<file path="src/rtl/srt_pkg.sv">
// Shared SRT divide/reconstruct definitions.
// Widths, FSM state encoding and result type.
package srt_pkg;

  localparam int QW = 4;
  localparam int DW = 5;
  localparam int ZW = 9;

  typedef enum logic [1:0] {
    IDLE,
    MUL,
    ADD,
    DONE
  } state_e;

  typedef logic [ZW:0] res_t;

endpackage

</file>
<file path="src/rtl/srt_shift_add.sv">
// One radix-2 shift-add step of the reconstruction.
// Computes (acc << 1) + (bit ? d : 0).
module srt_shift_add #(
  parameter int DW = 5,
  parameter int AW = 10
) (
  input  logic [AW-1:0] acc_i,
  input  logic [DW-1:0] d_i,
  input  logic          bit_i,
  output logic [AW-1:0] sum_o
);

  logic [AW-1:0] addend;

  // Select the divisor or zero by the current quotient bit.
  always_comb begin
    addend = '0;
    if (bit_i) addend = AW'(d_i);
  end

  assign sum_o = (acc_i << 1) + addend;

endmodule

</file>
<file path="src/rtl/srt_recon_mult.sv">
// Rebuilds an SRT dividend as z = q*d + s, MSB-first shift-add.
// Define SRT_CHECK_EN to compare the result against z_ref.
module srt_recon_mult #(
  parameter int QW = srt_pkg::QW,
  parameter int DW = srt_pkg::DW,
  parameter int ZW = srt_pkg::ZW
) (
  input  logic          clk,
  input  logic          rst,
  input  logic          start,
  input  logic [QW-1:0] q,
  input  logic [DW-1:0] d,
  input  logic [ZW-1:0] s,
  input  logic [ZW-1:0] z_ref,
  output logic [ZW:0]   z_out,
  output logic          ovf,
  output logic          busy,
  output logic          done,
  output logic          mismatch
);

  import srt_pkg::*;

  localparam int CW = (QW > 1) ? $clog2(QW) : 1;

  state_e        state_q, state_d;
  logic [CW-1:0] cnt_q, cnt_d;
  logic [QW-1:0] q_q, q_d;
  logic [DW-1:0] d_q, d_d;
  logic [ZW-1:0] s_q, s_d;
  logic [ZW:0]   acc_q, acc_d;
  logic [ZW:0]   z_q, z_d;
  logic          ovf_q, ovf_d;
  logic          done_q, done_d;
  logic [ZW:0]   step;

  srt_shift_add #(
    .DW(DW),
    .AW(ZW + 1)
  ) u_step (
    .acc_i(acc_q),
    .d_i  (d_q),
    .bit_i(q_q[cnt_q]),
    .sum_o(step)
  );

  // State, operand, accumulator and output registers.
  always_ff @(posedge clk or negedge rst) begin
    if (!rst) begin
      state_q <= IDLE;
      cnt_q   <= '0;
      q_q     <= '0;
      d_q     <= '0;
      s_q     <= '0;
      acc_q   <= '0;
      z_q     <= '0;
      ovf_q   <= 1'b0;
      done_q  <= 1'b0;
    end else begin
      state_q <= state_d;
      cnt_q   <= cnt_d;
      q_q     <= q_d;
      d_q     <= d_d;
      s_q     <= s_d;
      acc_q   <= acc_d;
      z_q     <= z_d;
      ovf_q   <= ovf_d;
      done_q  <= done_d;
    end
  end

  // Next-state: latch, multiply bit by bit, add remainder, publish.
  always_comb begin
    state_d = state_q;
    cnt_d   = cnt_q;
    q_d     = q_q;
    d_d     = d_q;
    s_d     = s_q;
    acc_d   = acc_q;
    z_d     = z_q;
    ovf_d   = ovf_q;
    done_d  = 1'b0;
    unique case (state_q)
      IDLE: begin
        if (start) begin
          q_d     = q;
          d_d     = d;
          s_d     = s;
          acc_d   = '0;
          cnt_d   = CW'(QW - 1);
          state_d = MUL;
        end
      end
      MUL: begin
        acc_d = step;
        cnt_d = cnt_q - 1'b1;
        if (cnt_q == '0) begin
          cnt_d   = '0;
          state_d = ADD;
        end
      end
      ADD: begin
        acc_d   = acc_q + (ZW + 1)'(s_q);
        state_d = DONE;
      end
      DONE: begin
        z_d     = acc_q;
        ovf_d   = acc_q[ZW];
        done_d  = 1'b1;
        state_d = IDLE;
      end
      default: state_d = IDLE;
    endcase
  end

  assign z_out = z_q;
  assign ovf   = ovf_q;
  assign done  = done_q;
  assign busy  = (state_q == MUL) || (state_q == ADD);

`ifdef SRT_CHECK_EN
  logic [ZW-1:0] zr_q;
  logic          mm_q;

  // Reference capture at start and compare when publishing.
  always_ff @(posedge clk or negedge rst) begin
    if (!rst) begin
      zr_q <= '0;
      mm_q <= 1'b0;
    end else begin
      if (state_q == IDLE && start) zr_q <= z_ref;
      if (state_q == DONE) mm_q <= (acc_q != {1'b0, zr_q});
    end
  end

  assign mismatch = mm_q;
`else
  logic unused_zref;
  assign unused_zref = ^z_ref;
  assign mismatch    = 1'b0;
`endif

endmodule

</file>
<file path="config.mk">
export PLATFORM = ihp-sg13g2
export DESIGN_NAME = srt_recon_mult
export DESIGN_NICKNAME = d
export VERILOG_FILES = /design/src/rtl/srt_pkg.sv /design/src/rtl/srt_shift_add.sv /design/src/rtl/srt_recon_mult.sv
export SDC_FILE = /design/constraint.sdc
export NUM_CORES = 1
export LEC_CHECK = 0
export ABC_AREA = 1
export BUFFER_PORTS_ARGS = -buffer_cell sg13g2_buf_2
export CAP_MARGIN = 30
export CORE_AREA = 18 18 110 113
export CTS_BUF_LIST = sg13g2_buf_16
export DETAILED_ROUTE_END_ITERATION = 7
export DIE_AREA = 0 0 128 131
export GPL_ROUTABILITY_DRIVEN = 0
export PLACE_DENSITY = 0.72
export SKIP_LAST_GASP = 1
export SLEW_MARGIN = 5
export SYNTH_ARGS = -nofsm -noshare
export SYNTH_HDL_FRONTEND = slang
export SYNTH_SLANG_ARGS = --single-unit
</file>
<file path="constraint.sdc">
create_clock -name clk -period 3 [get_ports clk]
set_input_delay 0.3 -clock clk [delete_from_list [all_inputs] [get_ports clk]]
set_output_delay 0.3 -clock clk [all_outputs]
set_load 0.03 [all_outputs]
</file>
==> results.toml, run 1 <==
[critical_path]
end_kind = "flop"
path_class = "flop to flop"
start_kind = "flop"
crit_fanout = 5
worstPathArrival_ns = 1.66
required_ns = 3.03

[floorplanning]
die-area_sq_mm = 0.0168
rows = 24
die_w_um = 128
die_height_um = 131
taps = 0
start_util_pct = 49.1
ios = 44
core_area_sq_mm = 0.00832

[clocking]
cts_resized = 0
htree_num_levels = 3
clockBufferDepth = 2
clk_pin_slew_worst_paths_ns = 0.02
clock-sinks = 43
cts_buffers = 9
cts_setup_buffers = 0
root_buffer = "buf_16"
clk_latency_ns = 0.16
ctsHoldBuffers = 0
cts_tree = "done"

[power]
ir_drop_mv = 5.08
power.total_mw = 2.82
p_leak_nw = 253
powerDensity_mw_per_mm2 = 582

[drt]
drt_wl_total_mm = 6.71
route.metal3.wl_mm = 2.99
vias = 1774
wl_metal2_mm = 3.54
routed_via_density = 5.76
drt-initial-drc-count = 154
first_pass_iters = 4
drcViolationCount = 0
top_layer_used = "Metal5"
ant_nets = 0
drt-wirelength-per-cell_um = 21.8
wl_metal4_um = 168

[layout]
ff_latch_area_sq_mm = 0.00211
drive_gt1_share_pct = 21.1
fin_util_pct = 58.3
diodes = 0
multi_input_area_sq_mm = 0.00173
fillers = 441
final_common_cell = "nand2_1"
final_cell_mix = "nand2_1, dfrbpq_1, buf_2"
synthToLayoutAreaGrowth_pct = 18.7
fin_nets = 335

[timing]
skew_ns = 0.00238
setup_viol = 0
whs_ns = 0.286
tns_ns = 0
drv_slew = 0
relSlewSlack_pct = 86.2
hold_violations = 0
fin_crit_sh_pct = 54.3
worst_slew_pin_slew_ns = 0.346
drv_fanout = 0
fin_crit_ns = 1.63
rsz0062_at_grt = "false"
timing.fmax_mhz = 614

[yosys]
ys_seq_area_share_pct = 51.6
synth_cells = 256
netlist_area_sq_mm = 0.00409
avgSynthCellArea_sq_um = 16.0
ys_ff_latch = 43
synth_top_area_share_pct = 51.6
ys_warn_count = 1
syn-num-nets = 286
ys_types = 22
ys_top_cells_by_area = "dfrbpq_1, nand2_1, mux2_1, nand3_1, o21ai_1"
yosysTopAreaCell = "dfrbpq_1"

[grt]
grt_max_degree = 9
grt_pass1_vias = 1820
grt.total_usage_pct = 5.96
grt_overflow = 0
grt_pass1_wl_mm = 11.0
antenna_found_initial = 0

[worst_hold_path]
hold_class = "flop to flop"

[outcome]
status = "completed"

[job]
cap_viol_max_count = 0

[placement]
port_buffers = 33
hpwlAfterDp_mm = 5.18
[worst max-delay path, cell delays in order (launching register included)]
cell and delay (ns):
dfrbpq_1 0.25, a21oi_2 0.08, o21ai_1 0.06, nand2_2 0.11, inv_4 0.06, nand2_2 0.05, nor2_1 0.10, a21oi_2 0.07
nand2_2 0.05, nand3_1 0.11, nand2_2 0.06, nand3_1 0.15, nor2_2 0.12, nand3_1 0.09, nand3_1 0.07, nand3_1 0.08
[power breakdown]
part / switching (mW) / internal, mW / total (mW)
clock network: 0.181 / 0.440 / 0.621
registers: 0.135 / 1.16 / 1.29
logic: 0.551 / 0.357 / 0.908
[per-layer routing]
layer	vias up	track usage, %
Metal5	-	0
Metal4	2	0
Metal3	38	9.43
Metal2	762	14.9
Metal1	972	-
[synthesized netlist by cell type (all sizes together)]
library cell,instances
nand3,25
nor2,14
nor3,2
mux2,15
o21ai,21
inv,28
tielo,1
xnor2,1
buf,9
dfrbpq,43
nand3b,3
nor2b,3
nand2,60
xor2,7
a21oi,21
a22oi,3
[sequential cells by signal, indices dropped and copies added (netlist names)]
signal	flops
s_q	9
state_q	2
cnt_q	2
q_q	4
acc_q	10
done	1
z_out	10
d_q	5
[area by class of cell]
class,count,share of cell area [%]
flip-flops and latches,43,43.4
multi-input cells,175,35.7
clock buffers,9,8.42
repair buffers,47,8.27
inverters,28,3.48
clock inverters,5,0.561
tie cells,1,0.150
[worst paths after layout]
path / end / cells past startpoint / start / slack, ns
worst max-delay path: acc_q[9] / 15 / cnt_q[0] / 1.37
worst min-delay path: z_out[0] / 2 / z_out[0] / 0.29
worst max register to register: acc_q[9] / 15 / cnt_q[0] / 1.37
worst min register to register: z_out[0] / 2 / z_out[0] / 0.29
max in group asynchronous: z_out[1] / 4 / rst / 1.99
min in group asynchronous: s_q[8] / 1 / rst / 0.34
[cell families (layout without fill, tap and decap cells)]
kind of cell	Yosys count	after routing	synth area share, %
xor+xnor	8	8	2.84
compound gates	45	45	10.5
other cells	1	1	0.178
flops	43	43	51.6
simple gates	107	107	22.3
mux	15	15	6.66
buf+inv	37	89	5.91
[metrics by stage]
step	setup WS, ns	cell area, sq um	std cells
final	1.37	4850	308
after global routing	1.22	4850	308
after CTS	1.39	4850	308
after detailed placement	1.41	4410	294
after global placement	1.44	4410	294
after floorplan	1.61	4090	256
(Power assumes the default switching activity.)
==> inputs of run 2 (changes only) <==
--- a/config.mk
+++ b/config.mk
@@ -5,15 +5,15 @@
 export SDC_FILE = /design/constraint.sdc
 export NUM_CORES = 1
 export LEC_CHECK = 0
-export ABC_AREA = 1
+export ABC_AREA = 0
 export BUFFER_PORTS_ARGS = -buffer_cell sg13g2_buf_2
 export CAP_MARGIN = 30
-export CORE_AREA = 18 18 110 113
+export CORE_AREA = 18 18 117 120
 export CTS_BUF_LIST = sg13g2_buf_16
 export DETAILED_ROUTE_END_ITERATION = 7
-export DIE_AREA = 0 0 128 131
+export DIE_AREA = 0 0 135 138
 export GPL_ROUTABILITY_DRIVEN = 0
-export PLACE_DENSITY = 0.72
+export PLACE_DENSITY = 0.71
 export SKIP_LAST_GASP = 1
 export SLEW_MARGIN = 5
 export SYNTH_ARGS = -nofsm -noshare
==> constraint.sdc (replaced) <==
create_clock -name clk -period 1.58 [get_ports clk]
set_input_delay 0.158 -clock clk [delete_from_list [all_inputs] [get_ports clk]]
set_output_delay 0.158 -clock clk [all_outputs]
set_load 0.03 [all_outputs]
==> results.toml, run 2 <==
[outcome]
status = "completed"

[drt]
drcViolationCount = 0
wl_metal4_um = 77
wl_metal2_mm = 4.30
drt-initial-drc-count = 108
first_pass_iters = 4
drt-wirelength-per-cell_um = 23.5
route.metal3.wl_mm = 3.61
routed_via_density = 6.07
vias = 2065
drt_wl_total_mm = 7.99
ant_nets = 0

[clocking]
cts_setup_buffers = 0
htree_num_levels = 3
clockBufferDepth = 2
cts_resized = 0
root_buffer = "buf_16"
cts_buffers = 9
clk_pin_slew_worst_paths_ns = 0.02
cts_tree = "done"
clk_latency_ns = 0.16
clock-sinks = 43
ctsHoldBuffers = 0

[yosys]
synth_common_cells = "dfrbpq_1, nand2_1, mux2_1, o21ai_1, nor2_1"
ys_ff_latch = 43
ys_warn_count = 1
synth_cells = 281
yosysTopAreaCell = "dfrbpq_1"
syn-num-nets = 311
synthFlopType = "dfrbpq_1"
ys_types = 32
yosysMostFrequentCell = "dfrbpq_1"
ys_top_cells_by_area = "dfrbpq_1, mux2_1, o21ai_1, nand2_1, nor2_1"
netlist_area_sq_mm = 0.00475
ys_seq_area_share_pct = 44.3
synth_top_area_share_pct = 44.3
avgSynthCellArea_sq_um = 16.9

[floorplanning]
die_height_um = 138
core_area_sq_mm = 0.00967
ios = 44
taps = 0
die-area_sq_mm = 0.0186
die_w_um = 135
start_util_pct = 49.2
rows = 26

[critical_path]
crit_fanout = 8
reg2reg_to = "acc_q[7]"
end_kind = "flop"
rrSetupSlack_ns = 0.17
required_ns = 1.60
timing.rr.start = "acc_q[1]"
path_class = "flop to flop"
rr_worst_depth = 8
start_kind = "flop"
worstPathArrival_ns = 1.43

[layout]
final_cell_mix = "dfrbpq_1, buf_2, nand2_1"
fillers = 522
fin_nets = 367
diodes = 0
drive_gt1_share_pct = 15.3
fin_util_pct = 56.5
final_common_cell = "dfrbpq_1"
synthToLayoutAreaGrowth_pct = 14.9

[grt]
grt_pass1_wl_mm = 13.4
antenna_found_initial = 0
grt_max_degree = 9
grt_pass1_vias = 2187
grt_overflow = 0
grt.total_usage_pct = 6.33

[power]
power.total_mw = 5.70
ir_drop_mv = 31.4
powerDensity_mw_per_mm2 = 1040
p_leak_nw = 297

[timing]
rsz0062_at_grt = "false"
setup_viol = 0
fin_crit_sh_pct = 89.3
drv_slew = 0
tns_ns = 0
skew_ns = 0.00586
relSlewSlack_pct = 88.4
fin_crit_ns = 1.41
hold_violations = 0
timing.fmax_mhz = 709
drv_fanout = 0
worst_slew_pin_slew_ns = 0.292

[job]
cap_viol_max_count = 0

[worst_hold_path]
hold_end = "s_q[7]"
hold_class = "input pin to flop"
min_delay_path_depth = 3
hp-start = "s[7]"

[placement]
hpwlAfterDp_mm = 6.18
port_buffers = 33
-- run 2: how the worst max path moves through the flow --
stage | from | to | slack (ns) | cells after the start
2_1_floorplan | s_q[2] | acc_q[8] | 0.38 | 8
3_3_place_gp | acc_q[1] | acc_q[7] | 0.22 | 8
3_5_place_dp | acc_q[1] | acc_q[7] | 0.19 | 8
4_1_cts | acc_q[1] | acc_q[7] | 0.19 | 8
5_1_grt | acc_q[3] | acc_q[7] | 0.04 | 8
6_report | acc_q[1] | acc_q[7] | 0.17 | 8
-- run 2: cells by family after synthesis --
| family | after synthesis | synth area share, % |
|---|---|---|
| and+or+nand+nor | 104 | 19.2 |
| DFF | 43 | 44.3 |
| AOI/OAI and AO/OA | 59 | 12.3 |
| buffers and inverters | 28 | 6.41 |
| muxes | 31 | 13.1 |
| xor gates and xnor gates | 15 | 4.58 |
| other | 1 | 0.153 |
-- run 2: layout make-up --
class                   count  area [sq um]  share of cell area [%]
multi-input cells         209          2340                    42.8
flip-flops and latches     43          2110                    38.6
repair buffers             63           523                    9.57
clock buffers               9           408                    7.48
inverters                  10          54.4                   0.997
clock inverters             5          27.2                   0.498
tie cells                   1          7.26                   0.133
-- run 2: power by group --
part / switching [mW] / internal (mW)
clock: 0.342 / 0.836
combinational: 1.04 / 0.968
sequential: 0.326 / 2.18
-- run 2: worst max-delay path, cell delays in order, from the launching register on --
cell      delay (ns)
dfrbpq_1        0.25
a22oi_1         0.12
nor4_2          0.16
nor3_2          0.10
o21ai_1         0.09
buf_2           0.16
mux2_1          0.19
nor3_1          0.11
a22oi_1         0.07
-- run 2: metal layers --
layer | share of wire, % | track usage, % | up-vias
Metal5 | 0 | 0 | -
Metal2 | 54 | 15.2 | 913
Metal4 | 0.96 | 0 | 0
Metal3 | 45 | 10.5 | 26
Metal1 | - | - | 1126
-- run 2: through the flow --
| step | setup slack [ns] | std cells | cell area [sq um] | hold slack (ns) |
|---|---|---|---|---|
| final | 0.169 | 340 | 5460 | 0.154 |
| after floorplan | 0.378 | 281 | 4750 | 0.254 |
| after global placement | 0.217 | 326 | 5030 | 0.271 |
| after detailed placement | 0.186 | 326 | 5030 | 0.275 |
| after global routing | 0.0428 | 340 | 5460 | 0.136 |
| after CTS | 0.186 | 340 | 5460 | 0.139 |
